File: config.mk
export PLATFORM = ihp-sg13g2
export DESIGN_NAME = pcie_rx_req_decoder
export DESIGN_NICKNAME = d
export VERILOG_FILES = /design/src/rtl/pcie_tlp_pkg.sv /design/src/rtl/pcie_tlp_hdr_fields.sv /design/src/rtl/pcie_rx_req_decoder.sv
export SDC_FILE = /design/constraint.sdc
export NUM_CORES = 1
export LEC_CHECK = 0
export ABC_AREA = 1
export BUFFER_PORTS_ARGS = -buffer_cell sg13g2_buf_2
export CORE_MARGIN = 20
export CORE_UTILIZATION = 47
export CTS_CLUSTER_DIAMETER = 30
export DETAILED_ROUTE_END_ITERATION = 16
export PLACE_DENSITY = 0.77
export SYNTH_ARGS = -nofsm -noshare
export SYNTH_HDL_FRONTEND = slang
export SYNTH_SLANG_ARGS = --single-unit
export TNS_END_PERCENT = 20
File: constraint.sdc
create_clock -name i_clk -period 1.7 [get_ports i_clk]
set_input_delay 0.255 -clock i_clk [delete_from_list [all_inputs] [get_ports i_clk]]
set_output_delay 0.255 -clock i_clk [all_outputs]
set_load 0.05 [all_outputs]
File: src/rtl/pcie_tlp_pkg.sv
// Shared TLP definitions for the PCIe endpoint RX decoder and TX generator.
// Holds fmt_type codes, header-beat bit offsets and the RX state encoding.
package pcie_tlp_pkg;

    localparam logic [6:0] MRD32 = 7'b00_00000;
    localparam logic [6:0] MRD64 = 7'b01_00000;
    localparam logic [6:0] MWR32 = 7'b10_00000;
    localparam logic [6:0] MWR64 = 7'b11_00000;
    localparam logic [6:0] CPL   = 7'b00_01010;
    localparam logic [6:0] CPLD  = 7'b10_01010;

    localparam int FMT_TYPE_LSB = 24;
    localparam int TC_LSB       = 20;
    localparam int TD_BIT       = 15;
    localparam int EP_BIT       = 14;
    localparam int ATTR_LSB     = 12;
    localparam int LEN_LSB      = 0;
    localparam int FBE_LSB      = 32;
    localparam int LBE_LSB      = 36;
    localparam int TAG_LSB      = 40;
    localparam int RID_LSB      = 48;
    localparam int ADDR3_LSB    = 66;
    localparam int ADDR4_LSB    = 98;
    localparam int DATA3_LSB    = 96;

    typedef enum logic [2:0] {
        ST_IDLE,
        ST_CPL_PEND,
        ST_CPL_CLR,
        ST_WR_DATA,
        ST_WR_ISSUE,
        ST_DRAIN
    } rx_state_e;

    typedef struct packed {
        logic [6:0]  fmt_type;
        logic [2:0]  tc;
        logic        td;
        logic        ep;
        logic [1:0]  attr;
        logic [9:0]  len;
        logic [3:0]  fbe;
        logic [3:0]  lbe;
        logic [7:0]  tag;
        logic [15:0] rid;
        logic [29:0] addr3;
        logic [29:0] addr4;
        logic [31:0] data3;
    } tlp_hdr_t;

endpackage

File: src/rtl/pcie_tlp_hdr_fields.sv
// Combinational field extractor for a 128-bit TLP header beat.
// Both 3DW and 4DW address positions are presented; the caller picks.
module pcie_tlp_hdr_fields
    import pcie_tlp_pkg::*;
(
    input  logic [127:0] tdata,
    output tlp_hdr_t     hdr
);

    assign hdr.fmt_type = tdata[FMT_TYPE_LSB +: 7];
    assign hdr.tc       = tdata[TC_LSB +: 3];
    assign hdr.td       = tdata[TD_BIT];
    assign hdr.ep       = tdata[EP_BIT];
    assign hdr.attr     = tdata[ATTR_LSB +: 2];
    assign hdr.len      = tdata[LEN_LSB +: 10];
    assign hdr.fbe      = tdata[FBE_LSB +: 4];
    assign hdr.lbe      = tdata[LBE_LSB +: 4];
    assign hdr.tag      = tdata[TAG_LSB +: 8];
    assign hdr.rid      = tdata[RID_LSB +: 16];
    assign hdr.addr3    = tdata[ADDR3_LSB +: 30];
    assign hdr.addr4    = tdata[ADDR4_LSB +: 30];
    assign hdr.data3    = tdata[DATA3_LSB +: 32];

    // reserved bits and the upper 4DW address are not decoded
    logic unused_bits;
    assign unused_bits = ^{tdata[31], tdata[23], tdata[19:16],
                           tdata[11:10], tdata[65:64]};

endmodule

File: src/rtl/pcie_rx_req_decoder.sv
// Single-DW MRd/MWr decoder on the PCIe RX AXI-Stream; drains the rest.
// Define PCIE_RX_MEM64_EN to also decode 4DW MRd64/MWr64.
module pcie_rx_req_decoder
    import pcie_tlp_pkg::*;
#(
    parameter int P_DATA_WIDTH = 128,
    parameter int P_KEEP_WIDTH = P_DATA_WIDTH / 8
) (
    input  logic                    i_clk,
    input  logic                    i_rst_n,
    input  logic [P_DATA_WIDTH-1:0] m_axis_rx_tdata,
    input  logic [P_KEEP_WIDTH-1:0] m_axis_rx_tkeep,
    input  logic                    m_axis_rx_tlast,
    input  logic                    m_axis_rx_tvalid,
    output logic                    m_axis_rx_tready,
    output logic                    req_compl,
    output logic                    req_compl_wd,
    input  logic                    compl_done,
    output logic [2:0]              req_tc,
    output logic                    req_td,
    output logic                    req_ep,
    output logic [1:0]              req_attr,
    output logic [9:0]              req_len,
    output logic [15:0]             req_rid,
    output logic [7:0]              req_tag,
    output logic [7:0]              req_be,
    output logic [31:0]             req_addr,
    output logic                    wr_en,
    output logic [31:0]             wr_addr,
    output logic [3:0]              wr_be,
    output logic [31:0]             wr_data,
    input  logic                    wr_busy,
    output logic [7:0]              unsupported_cnt
);

    rx_state_e state_q, state_d;
    tlp_hdr_t  hdr;
    logic      rdy_q;
    logic      drain_after_q;
    logic      beat_acc, hdr_acc;
    logic      len_ok, is_rd, is_wr3, is_wr4, is_unsup;
    logic [31:0] hdr_addr;

    pcie_tlp_hdr_fields u_fields (
        .tdata (m_axis_rx_tdata),
        .hdr   (hdr)
    );

    // rdy_q keeps tready low through reset and the first edge after it
    assign m_axis_rx_tready = rdy_q && (state_q == ST_IDLE ||
                                        state_q == ST_WR_DATA ||
                                        state_q == ST_DRAIN);
    assign beat_acc = m_axis_rx_tvalid && m_axis_rx_tready;
    assign hdr_acc  = beat_acc && (state_q == ST_IDLE);

    assign len_ok = (hdr.len == 10'd1) && !hdr.ep;
    assign is_wr3 = len_ok && (hdr.fmt_type == MWR32);
`ifdef PCIE_RX_MEM64_EN
    assign is_rd  = len_ok && (hdr.fmt_type == MRD32 ||
                               hdr.fmt_type == MRD64);
    assign is_wr4 = len_ok && (hdr.fmt_type == MWR64);
`else
    assign is_rd  = len_ok && (hdr.fmt_type == MRD32);
    assign is_wr4 = 1'b0;
`endif
    assign is_unsup = !(is_rd || is_wr3 || is_wr4);

    // fmt bit 0 (fmt_type[5]) selects the 4DW address position
    assign hdr_addr = hdr.fmt_type[5] ? {hdr.addr4, 2'b00}
                                      : {hdr.addr3, 2'b00};

    always_comb begin
        state_d = state_q;
        wr_en   = 1'b0;
        unique case (state_q)
            ST_IDLE: begin
                if (hdr_acc) begin
                    if (is_rd)
                        state_d = ST_CPL_PEND;
                    else if (is_wr3)
                        state_d = ST_WR_ISSUE;
                    else if (is_wr4)
                        state_d = ST_WR_DATA;
                    else if (!m_axis_rx_tlast)
                        state_d = ST_DRAIN;
                end
            end
            ST_CPL_PEND: begin
                if (compl_done)
                    state_d = ST_CPL_CLR;
            end
            ST_CPL_CLR: begin
                if (!compl_done)
                    state_d = ST_IDLE;
            end
`ifdef PCIE_RX_MEM64_EN
            ST_WR_DATA: begin
                if (beat_acc)
                    state_d = ST_WR_ISSUE;
            end
`endif
            ST_WR_ISSUE: begin
                wr_en = !wr_busy;
                if (!wr_busy)
                    state_d = drain_after_q ? ST_DRAIN : ST_IDLE;
            end
            ST_DRAIN: begin
                if (beat_acc && m_axis_rx_tlast)
                    state_d = ST_IDLE;
            end
            default: state_d = ST_IDLE;
        endcase
    end

    always_ff @(posedge i_clk or negedge i_rst_n) begin
        if (!i_rst_n) begin
            state_q         <= ST_IDLE;
            rdy_q           <= 1'b0;
            drain_after_q   <= 1'b0;
            req_compl       <= 1'b0;
            req_compl_wd    <= 1'b0;
            req_tc          <= '0;
            req_td          <= 1'b0;
            req_ep          <= 1'b0;
            req_attr        <= '0;
            req_len         <= '0;
            req_rid         <= '0;
            req_tag         <= '0;
            req_be          <= '0;
            req_addr        <= '0;
            wr_addr         <= '0;
            wr_be           <= '0;
            wr_data         <= '0;
            unsupported_cnt <= '0;
        end else begin
            state_q   <= state_d;
            rdy_q     <= 1'b1;
            req_compl <= hdr_acc && is_rd;
            if (hdr_acc && is_rd) begin
                req_compl_wd <= 1'b1;
                req_tc       <= hdr.tc;
                req_td       <= hdr.td;
                req_ep       <= hdr.ep;
                req_attr     <= hdr.attr;
                req_len      <= hdr.len;
                req_rid      <= hdr.rid;
                req_tag      <= hdr.tag;
                req_be       <= {hdr.lbe, hdr.fbe};
                req_addr     <= hdr_addr;
            end
            if (hdr_acc && (is_wr3 || is_wr4)) begin
                wr_addr       <= hdr_addr;
                wr_be         <= hdr.fbe;
                drain_after_q <= 1'b0;
                if (is_wr3)
                    wr_data <= hdr.data3;
            end
            // 4DW write payload arrives in the second beat
            if (state_q == ST_WR_DATA && beat_acc) begin
                wr_data       <= m_axis_rx_tdata[31:0];
                drain_after_q <= !m_axis_rx_tlast;
            end
            if (hdr_acc && is_unsup && unsupported_cnt != 8'hFF)
                unsupported_cnt <= unsupported_cnt + 8'd1;
        end
    end

    logic unused_bits;
    assign unused_bits = ^m_axis_rx_tkeep;

endmodule

==> metrics.log, run 1 <==
INFO  metric status = complete, but fails checks
INFO  metric violations_in_the_final_reports = fanout limit
INFO  metric placement_rows = 44
INFO  metric numClockSinks = 160
INFO  metric maxCapViolCount = 0
INFO  metric max_freq = 657 MHz
INFO  metric worstSetupEndpoint = req_rid[2]
INFO  metric multi_input_comb_area = 4360 µm²
INFO  metric crit_start = state_q[2]
INFO  metric post_synth_xor_area_fraction = 0.741%
INFO  metric grt_use_total = 10.4%
INFO  metric critical_path_required = 1.95 ns
INFO  metric grt_start_max_net_pins = 17
INFO  metric drt-initial-drc-count = 345
INFO  metric num_vias = 6829
INFO  metric worst_slew_margin_rel = 89.1%
INFO  metric hpwlAfterDp = 28.6 mm
INFO  metric placedInstanceArea = 16700 µm²
INFO  metric finalWorstSetupSlack = 0.179 ns
INFO  metric dominant_combinational_cell_family_by_area_after_synthesis = simple AND/OR/NAND/NOR gates
INFO  metric final-setup-viol-count = 0
INFO  metric antenna_found_initial = 0
INFO  metric r2r-start = state_q[2]
INFO  metric wire_length_reported_by_the_detailed_router = 34.8 mm
INFO  metric ys_ff_latch = 160
INFO  metric finalInstanceArea = 18300 µm²
INFO  metric holdCritPathClass = primary input to flip-flop
INFO  metric gp_congestion = 0.596
INFO  metric post_synth.cell_area_avg = 15.5 µm²
INFO  metric cts.clk_slew.worst_paths = 0.02 ns
INFO  metric yosys.area_share.simple = 19.5%
INFO  metric cp_cell_sequence = inv_2 -> nand3_1 -> nand2_1 -> nor2_1 -> nor3_2 -> nand2_1 -> nor2_2 -> buf_2 -> buf_8 -> buf_1 -> nor2_1 -> a21oi_1
INFO  metric drt-wirelength-per-cell = 27.2 µm
INFO  metric reg2reg_to = req_rid[2]
INFO  metric wl_metal3 = 16.3 mm
INFO  metric die_area = 44400 µm²
INFO  metric tightest_slew = 0.273 ns
INFO  metric fillers = 1431
INFO  metric power.ir.vdd_worst = 11.0 mV
INFO  metric synthFlopType = dfrbpq_1
INFO  metric critPathBufInv = 4
INFO  metric start_kind = flip-flop
INFO  metric hold_depth = 3
INFO  metric initial_core_utilization = 48.4%
INFO  metric netSwitchingFraction = 22.6%
INFO  metric totalPowerFinal = 0.0113 W
INFO  metric metal4RoutedLength = 954 µm
INFO  metric syn-instance-count = 882
INFO  metric timing.critical_path.depth = 12
INFO  metric critical_path_slowest_stage_cell = dfrbpq_1
INFO  metric drtAntennaViolNets = 0
INFO  metric worst_ep_arrival_time = 1.77 ns
INFO  metric final_nets = 1432
INFO  metric area_growth = 33.1%
INFO  metric fanout_violations = 1
INFO  metric post-place-ws = -0.0212 ns
INFO  metric powerDensity = 619 nW/µm²
INFO  metric clk_latency = 0.38 ns
INFO  metric proportion_of_synthesized_chip_area_in_sequential_cells = 57.2%
INFO  metric power.internal = 0.00874 W
INFO  metric drt-pass1-iter-count = 4
INFO  metric grt_pass1_wl = 51.7 mm
INFO  metric taps = 0
INFO  metric endpoint_kind = flip-flop
INFO  metric critical_path.top_delay_family = simple AND/OR/NAND/NOR gates
INFO  metric timing.final.crit_share = 89.5%
INFO  metric slew_violations = 0
INFO  metric combPwrFrac = 15.0%
INFO  metric fp.dieW = 211 µm
INFO  metric timing.final.crit_period = 1.52 ns
INFO  metric worst_clock_skew = 0.0162 ns
INFO  metric ff2ff_setup_slack = 0.18 ns
INFO  metric p_leak = 770 nW
INFO  metric core_region_area = 28300 µm²
INFO  metric top_level_ports = 311
INFO  metric hold_violations = 0
INFO  metric io_buffers = 288
INFO  metric grt_pass1_vias = 7026
INFO  metric critical-path-max-stage-delay = 0.23 ns
INFO  metric sequentialPowerShare = 49.5%
INFO  metric synthesis.yosys.warnings = 1
INFO  metric htree_levels = 5
INFO  metric syn-cell-area = 13700 µm²
INFO  metric synth.lib_cells_used.distinct = 29
INFO  metric critPathMaxFanout = 8
INFO  metric grt_setup_unrepaired = no
INFO  metric cts_tree = built
INFO  metric timing.setup.critical_path_class = flip-flop to flip-flop
INFO  metric layout.core_utilization = 64.4%
INFO  metric final.setup.tns = 0 ns
INFO  metric post_route_cells_drive_above_1_share = 30.9%
INFO  metric part_of_the_total_power_dissipated_in_the_clock_network = 35.5%
INFO  metric power.switching = 0.00256 W
INFO  metric wl_metal2 = 17.6 mm
INFO  metric grt.overflow.total = 0
INFO  metric final-seq-area = 7840 µm²
INFO  metric antenna_cells_inserted = 0
INFO  metric rr_worst_depth = 12
INFO  metric die_height = 211 µm
INFO  metric synthMuxAreaShare = 0.132%
INFO  metric clock_path_buffers = 3
INFO  metric cts_inserted_buffers = 49
INFO  metric drc = 0
INFO  metric avgViaCountPerCell = 5.34
INFO  metric ctsRootBufferMaster = buf_8
INFO  metric synth-compound-area-share = 11.4%
## Yosys cell counts (6+ instances only)
cell      instances  share of area [%]
dfrbpq_1        160                 57
nand3_1          19                1.3
buf_4            13                1.4
buf_1            22                1.2
buf_8            12                2.1
a21oi_1         132                8.7
inv_1           145                5.8
nor2_1          180                9.5
nand2_1          78                4.1
o21ai_1          41                2.7
nor2b_1          30                2.0
nand2b_1          6               0.40
nand2_2          11               0.87
## logic make-up (layout without fill, tap and decap cells)
group | after synthesis | count (layout)
AND/OR/NAND/NOR | 339 | 339
other | 2 | 5
AO/OA/AOI/OAI | 173 | 173
flip-flops | 160 | 160
XOR/XNOR | 7 | 7
buffers and inverters | 200 | 595
multiplexers | 1 | 1
## repair_timing
| action | 4_1_cts | 5_1_grt |
|---|---|---|
| resized for setup | 0 | 0 |
| hold buffers | 0 | 3 |
| endpoints found under the hold margin | 0 | 3 |
| endpoints found under the setup margin | 0 | 10 |
| setup buffers | 0 | 1 |
## state kept, by name (all words and copies together) (netlist names)
| signal | count |
|---|---|
| drain_after_q | 1 |
| rdy_q | 1 |
| req_addr | 30 |
| req_attr | 2 |
| req_be | 8 |
| req_compl | 1 |
| req_compl_wd | 1 |
| req_ep | 1 |
| req_len | 10 |
| req_rid | 16 |
| req_tag | 8 |
| req_tc | 3 |
| req_td | 1 |
| state_q | 3 |
| unsupported_cnt | 8 |
| wr_addr | 30 |
| wr_be | 4 |
| wr_data | 32 |
## worst min-delay path, cell delays in order
cell and delay [ns]:
buf_2 0.06, inv_1 0.03, a21oi_1 0.05
## per-stage QoR
step	hold slack (ns)	instances
after floorplan	0.277	885
after global placement	0.264	1227
after global routing	0.000522	1280
after CTS	0.0164	1276
final	0.0413	1280
after detailed placement	0.265	1227
## power by group through the flow
stage	combinational, W	sequential, W	clock, W
finish	0.00170	0.00559	0.00401
global route	0.00184	0.00562	0.00421
CTS	0.00172	0.00559	0.00404
detailed placement	0.00171	0.00563	0
global placement	0.00167	0.00562	0
floorplan	0.000526	0.00615	0
## cell type report
class | count | share of cell area, %
clock buffer | 49 | 8.24
inverter | 150 | 4.62
multi-input combinational | 520 | 23.9
sequential | 160 | 42.9
tie | 5 | 0.199
timing repair buffer | 396 | 20.1
## per-layer routing
| layer | part of all wire, % | GRT usage, % | vias to the layer above |
|---|---|---|---|
| Metal5 | 0 | 0 | - |
| Metal4 | 2.7 | 0.219 | 0 |
| Metal3 | 47 | 17.5 | 144 |
| Metal2 | 51 | 24.7 | 3042 |
| Metal1 | - | - | 3643 |
## layout by cell type (no fill, tap or decap), types with 4 or more instances in the layout
cell,count
nand2_1,78
nor2_1,180
nand2b_1,6
tielo,4
dfrbpq_1,160
a21oi_1,132
nor2b_1,30
buf_16,16
nor2_2,5
nand2_2,11
nand3_1,19
inv_1,145
buf_2,307
o21ai_1,41
buf_4,7
buf_8,43
xor2_1,4
buf_1,69
## worst min-delay path by stage
stage / slack, ns / to / startpoint
finish: 0.04 / req_be[5] / m_axis_rx_tdata[37]
global route: 0.0005 / req_rid[15] / m_axis_rx_tdata[63]
detailed placement: 0.27 / req_len[3] / req_len[3]
floorplan: 0.28 / drain_after_q / drain_after_q
CTS: 0.02 / req_be[6] / m_axis_rx_tdata[38]
global placement: 0.26 / req_len[7] / req_len[7]
(Power assumes the default switching activity.)
==> run 2, diff against run 1 <==
- CORE_UTILIZATION: 47 -> 40
- PLACE_DENSITY: 0.77 -> 0.67
==> metrics.log, run 2 (synthesized netlist as in run 1, its figures left out) <==
INFO  metric antenna_cells_inserted = 0
INFO  metric cts_hold_buffers = 0
INFO  metric endpoint_kind = flip-flop
INFO  metric grt_setup_unrepaired = no
INFO  metric registers.top_by_ff_count = wr_data
INFO  metric taps = 0
INFO  metric wl_metal2 = 17.8 mm
INFO  metric worst_ep_arrival_time = 1.80 ns
INFO  metric fanout_violations = 1
INFO  metric largestRegisters = wr_data: 32 flops, req_addr: 30 flops, wr_addr: 30 flops
INFO  metric initial_core_utilization = 40.9%
INFO  metric num_vias = 6771
INFO  metric placement_rows = 48
INFO  metric finalInstanceArea = 18200 µm²
INFO  metric gp_congestion = 0.605
INFO  metric hold-worst-slack = 0.0486 ns
INFO  metric drt-initial-drc-count = 263
INFO  metric cts_tree = built
INFO  metric worst_clock_skew = 0.00804 ns
INFO  metric final-setup-viol-count = 0
INFO  metric netSwitchingFraction = 22.7%
INFO  metric clock_path_buffers = 3
INFO  metric io_buffers = 288
INFO  metric p_leak = 1090 nW
INFO  metric power.switching = 0.00257 W
INFO  metric flip_flop_count_of_the_largest_register_all_copies_and_words_added = 32
INFO  metric htree_levels = 5
INFO  metric commonest_cells_after_routing_fill_and_taps_aside = buf_2 (303), nor2_1 (180), dfrbpq_1 (160)
INFO  metric multi_input_comb_area = 4360 µm²
INFO  metric fillers = 1892
INFO  metric clk_latency = 0.37 ns
INFO  metric violations_in_the_final_reports = fanout limit
INFO  metric wire_length_reported_by_the_detailed_router = 35.5 mm
INFO  metric metal4RoutedLength = 543 µm
INFO  metric power.ir.vdd_worst = 13.5 mV
INFO  metric finalWorstSetupSlack = 0.142 ns
INFO  metric worst_slew_margin_rel = 89.3%
INFO  metric drc = 0
INFO  metric power.internal = 0.00874 W
INFO  metric fp.dieW = 225 µm
INFO  metric cts_inserted_buffers = 49
INFO  metric timing.setup.critical_path_class = flip-flop to flip-flop
INFO  metric area_growth = 32.6%
INFO  metric critPathMaxFanout = 8
INFO  metric final_common_cell = buf_2
INFO  metric hold_violations = 0
INFO  metric top_level_ports = 311
INFO  metric core_region_area = 33500 µm²
INFO  metric maxCapViolCount = 0
INFO  metric ctsRootBufferMaster = buf_8
INFO  metric drt-pass1-iter-count = 4
INFO  metric grt_pass1_wl = 52.1 mm
INFO  metric numClockSinks = 160
INFO  metric final_nets = 1424
INFO  metric grt_start_max_net_pins = 17
INFO  metric part_of_the_total_power_dissipated_in_the_clock_network = 35.7%
INFO  metric holdCritPathClass = primary input to flip-flop
INFO  metric grt_pass1_vias = 6991
INFO  metric placedInstanceArea = 16700 µm²
INFO  metric max_freq = 642 MHz
INFO  metric grt.overflow.total = 0
INFO  metric tightest_slew = 0.267 ns
INFO  metric hpwlAfterDp = 29.2 mm
INFO  metric sequentialPowerShare = 49.5%
INFO  metric antenna_found_initial = 0
INFO  metric drtAntennaViolNets = 0
INFO  metric grt_use_total = 9.18%
INFO  metric avgViaCountPerCell = 5.32
INFO  metric start_kind = flip-flop
INFO  metric post_route_cells_drive_above_1_share = 31.1%
INFO  metric critical_path_required = 1.94 ns
INFO  metric post-place-ws = -0.0240 ns
INFO  metric die_area = 50700 µm²
INFO  metric powerDensity = 622 nW/µm²
INFO  metric timing.final.crit_period = 1.56 ns
INFO  metric die_height = 225 µm
INFO  metric status = complete, but fails checks
INFO  metric timing.final.crit_share = 91.7%
INFO  metric slew_violations = 0
INFO  metric cts.clk_slew.worst_paths = 0.03 ns
INFO  metric drt-wirelength-per-cell = 27.9 µm
INFO  metric wl_metal3 = 17.2 mm
INFO  metric combPwrFrac = 14.8%
INFO  metric final-seq-area = 7840 µm²
-- run 2: changes by cell type in the layout (fill, tap and decap cells not counted), sizes merged --
cell         change
buf              -5
dlygate4sd3      -3
-- run 2: cell type report --
cell class              count  share of cell area (%)
repair buffers            388                    19.8
inverters                 150                    4.64
clock buffers              49                    8.27
multi-input cells         520                    24.0
tie cells                   5                   0.200
flip-flops and latches    160                    43.1
-- run 2: final timing paths --
path,endpoint,start,slack (ns),depth (start not counted)
min in group asynchronous,req_len[0],i_rst_n,0.28,2
max reg2reg,req_rid[11],state_q[1],0.14,13
max,req_rid[11],state_q[1],0.14,13
min,req_be[4],m_axis_rx_tdata[36],0.05,3
max in group asynchronous,wr_addr[23],i_rst_n,0.98,3
min reg2reg,req_len[8],req_len[8],0.27,1
-- run 2: routing by layer --
layer | up-vias | track usage (%) | part of all wire, %
Metal4 | 0 | 0.164 | 1.5
Metal2 | 3069 | 21.2 | 50
Metal5 | - | 0 | 0
Metal1 | 3625 | - | -
Metal3 | 77 | 15.9 | 48
-- run 2: worst max-delay path, stage by stage (launching register included) --
cell and delay [ns]:
dfrbpq_1 0.22, nor2_2 0.11, nand2_2 0.09, inv_2 0.07, nor2_1 0.08, nor3_2 0.12, nand2_2 0.10, nor2_2 0.08
buf_8 0.10, buf_8 0.08, buf_2 0.07, buf_1 0.16, nor2_1 0.07, a21oi_1 0.07
-- run 2: power groups by stage --
stage | Combinational, W | Clock [W] | Sequential, W
floorplan | 0.000526 | 0 | 0.00615
global placement | 0.00167 | 0 | 0.00562
detailed placement | 0.00169 | 0 | 0.00563
CTS | 0.00169 | 0.00408 | 0.00560
global route | 0.00182 | 0.00424 | 0.00563
finish | 0.00168 | 0.00403 | 0.00559
-- run 2: stage by stage --
stage	TNS (ns)	cells	utilization (%)	total power (W)
4_1_cts	0	1272	54.2	0.0114
2_1_floorplan	0	885	-	0.00668
5_1_grt	0	1272	54.2	0.0117
3_5_place_dp	-0.0633	1223	49.7	0.00732
6_report	0	1272	54.2	0.0113
3_3_place_gp	0	1222	49.7	0.00730
-- run 2: timing repair --
| item | 4_1_cts | 5_1_grt |
|---|---|---|
| setup buffers | 0 | 0 |
| setup endpoints to repair | 0 | 3 |
| gates resized for setup | 0 | 1 |
==> run 3, diff against run 2 <==
- CORE_UTILIZATION: 40 -> 50
- PLACE_DENSITY: 0.67 -> 0.81
==> metrics.log, run 3 (synthesized netlist as in run 1, its figures left out) <==
INFO  metric placement_rows = 43
INFO  metric fanout_violations = 1
INFO  metric post-place-cells = 1221
INFO  metric final_common_cell = buf_2
INFO  metric flip_flop_count_of_the_largest_register_all_copies_and_words_added = 32
INFO  metric cts_hold_buffers = 0
INFO  metric drt-pass1-iter-count = 4
INFO  metric worst_ep_arrival_time = 1.78 ns
INFO  metric htree_levels = 5
INFO  metric drc = 0
INFO  metric wire_length_reported_by_the_detailed_router = 34.8 mm
INFO  metric die_area = 42300 µm²
INFO  metric clk_latency = 0.37 ns
INFO  metric drt-initial-drc-count = 287
INFO  metric final.setup.tns = 0 ns
INFO  metric slew_violations = 0
INFO  metric timing.final.crit_share = 90.6%
INFO  metric start_kind = flip-flop
INFO  metric status = complete, but fails checks
INFO  metric multi_input_comb_area = 4360 µm²
INFO  metric grt_pass1_vias = 7025
INFO  metric placedInstanceArea = 16600 µm²
INFO  metric antenna_found_initial = 0
INFO  metric antenna_cells_inserted = 0
INFO  metric powerDensity = 624 nW/µm²
INFO  metric ctsRootBufferMaster = buf_8
INFO  metric avgViaCountPerCell = 5.32
INFO  metric cts_inserted_buffers = 49
INFO  metric power.ir.vdd_worst = 8.07 mV
INFO  metric endpoint_kind = flip-flop
INFO  metric grt_setup_unrepaired = no
INFO  metric grt_pass1_wl = 50.9 mm
INFO  metric grt_start_max_net_pins = 17
INFO  metric clock_path_buffers = 3
INFO  metric drt-wirelength-per-cell = 27.4 µm
INFO  metric hold_violations = 0
INFO  metric worst_clock_skew = 0.0142 ns
INFO  metric area_growth = 32.3%
INFO  metric cts_tree = built
INFO  metric violations_in_the_final_reports = fanout limit
INFO  metric core_region_area = 26800 µm²
INFO  metric worst_slew_margin_rel = 89.8%
INFO  metric max_freq = 649 MHz
INFO  metric grt_use_total = 10.8%
INFO  metric taps = 0
INFO  metric top_level_ports = 311
INFO  metric numClockSinks = 160
INFO  metric p_leak = 682 nW
INFO  metric io_buffers = 288
INFO  metric fillers = 1301
INFO  metric largestRegisters = wr_data: 32 flops, req_addr: 30 flops, wr_addr: 30 flops
INFO  metric finalInstanceArea = 18100 µm²
INFO  metric holdCritPathClass = primary input to flip-flop
INFO  metric initial_core_utilization = 51.1%
INFO  metric final-instance-count-excl-fill = 1271
INFO  metric tightest_slew = 0.256 ns
INFO  metric final_nets = 1423
INFO  metric num_vias = 6765
INFO  metric timing.final.crit_period = 1.54 ns
INFO  metric cts.clk_slew.worst_paths = 0.02 ns
INFO  metric final-seq-area = 7840 µm²
INFO  metric critical_path_required = 1.94 ns
INFO  metric fp.dieW = 206 µm
INFO  metric timing.setup.critical_path_class = flip-flop to flip-flop
INFO  metric commonest_cells_after_routing_fill_and_taps_aside = buf_2 (310), nor2_1 (180), dfrbpq_1 (160)
INFO  metric grt.overflow.total = 0
INFO  metric final-setup-viol-count = 0
INFO  metric die_height = 206 µm
INFO  metric drtAntennaViolNets = 0
INFO  metric registers.top_by_ff_count = wr_data
INFO  metric post_route_cells_drive_above_1_share = 31.4%
INFO  metric hpwlAfterDp = 28.3 mm
INFO  metric maxCapViolCount = 0
INFO  metric critPathMaxFanout = 8
INFO  metric gp_congestion = 0.602
[run 3: cell types whose count changed in the layout (fill, tap and decap cells not counted)]
| cell | change |
|---|---|
| buf_1 | -5 |
| nand2_2 | -1 |
| buf_8 | -3 |
| buf_2 | +7 |
| nand2_1 | +1 |
[run 3: per-layer routing]
metal / share of wire [%] / routed length, µm / GRT usage, %
Metal5: 0 / 0 / 0
Metal4: 2.2 / 762 / 0.117
Metal3: 46 / 16000 / 17.9
Metal2: 52 / 18000 / 26.2
[run 3: through the flow]
step	power [W]	utilization, %	hold WS (ns)	setup slack, ns
floorplan	0.00668	-	0.277	0.331
global placement	0.00729	61.9	0.263	0.0542
detailed placement	0.00733	61.9	0.265	0.00299
CTS	0.0113	67.5	0.0263	0.108
global route	0.0117	67.6	0.00945	0.0199
finish	0.0113	67.6	0.0475	0.160
[run 3: worst paths after layout]
check                      cells after the start                start           to  slack, ns
setup / recovery                              12           state_q[1]  req_rid[15]       0.16
hold / removal                                 3  m_axis_rx_tdata[59]  req_rid[11]       0.05
setup reg to reg                              12           state_q[1]  req_rid[15]       0.16
hold reg to reg                                1           req_len[3]   req_len[3]       0.27
max in group asynchronous                      4              i_rst_n  wr_data[25]       0.98
min in group asynchronous                      2              i_rst_n   req_len[4]       0.27
[run 3: timing repair]
| item | CTS | global route |
|---|---|---|
| setup buffers | 0 | 1 |
| endpoints found under the setup margin | 0 | 27 |
| gates resized for setup | 0 | 2 |
[run 3: worst max-delay path: stages, from the launching register on]
cell and delay (ns):
dfrbpq_1 0.22, nor2_2 0.11, nand2_2 0.09, inv_2 0.06, nor2_1 0.09, nor3_2 0.11
nand2_1 0.15, nor2_2 0.10, buf_8 0.10, buf_2 0.12, buf_2 0.14, nor2_1 0.06
a21oi_1 0.07
[run 3: final cells by class]
class / instances / share of cell area (%)
flip-flops and latches: 160 / 43.2
repair buffers: 387 / 19.6
clock buffers: 49 / 8.29
multi-input cells: 520 / 24.0
inverters: 150 / 4.65
tie cells: 5 / 0.200
[run 3: report_power, final]
| part | total [W] | internal [W] | switching (W) |
|---|---|---|---|
| combinational | 0.00171 | 0.000527 | 0.00118 |
| sequential | 0.00559 | 0.00542 | 0.000172 |
| clock | 0.00402 | 0.00279 | 0.00123 |
| total | 0.0113 | 0.00873 | 0.00258 |
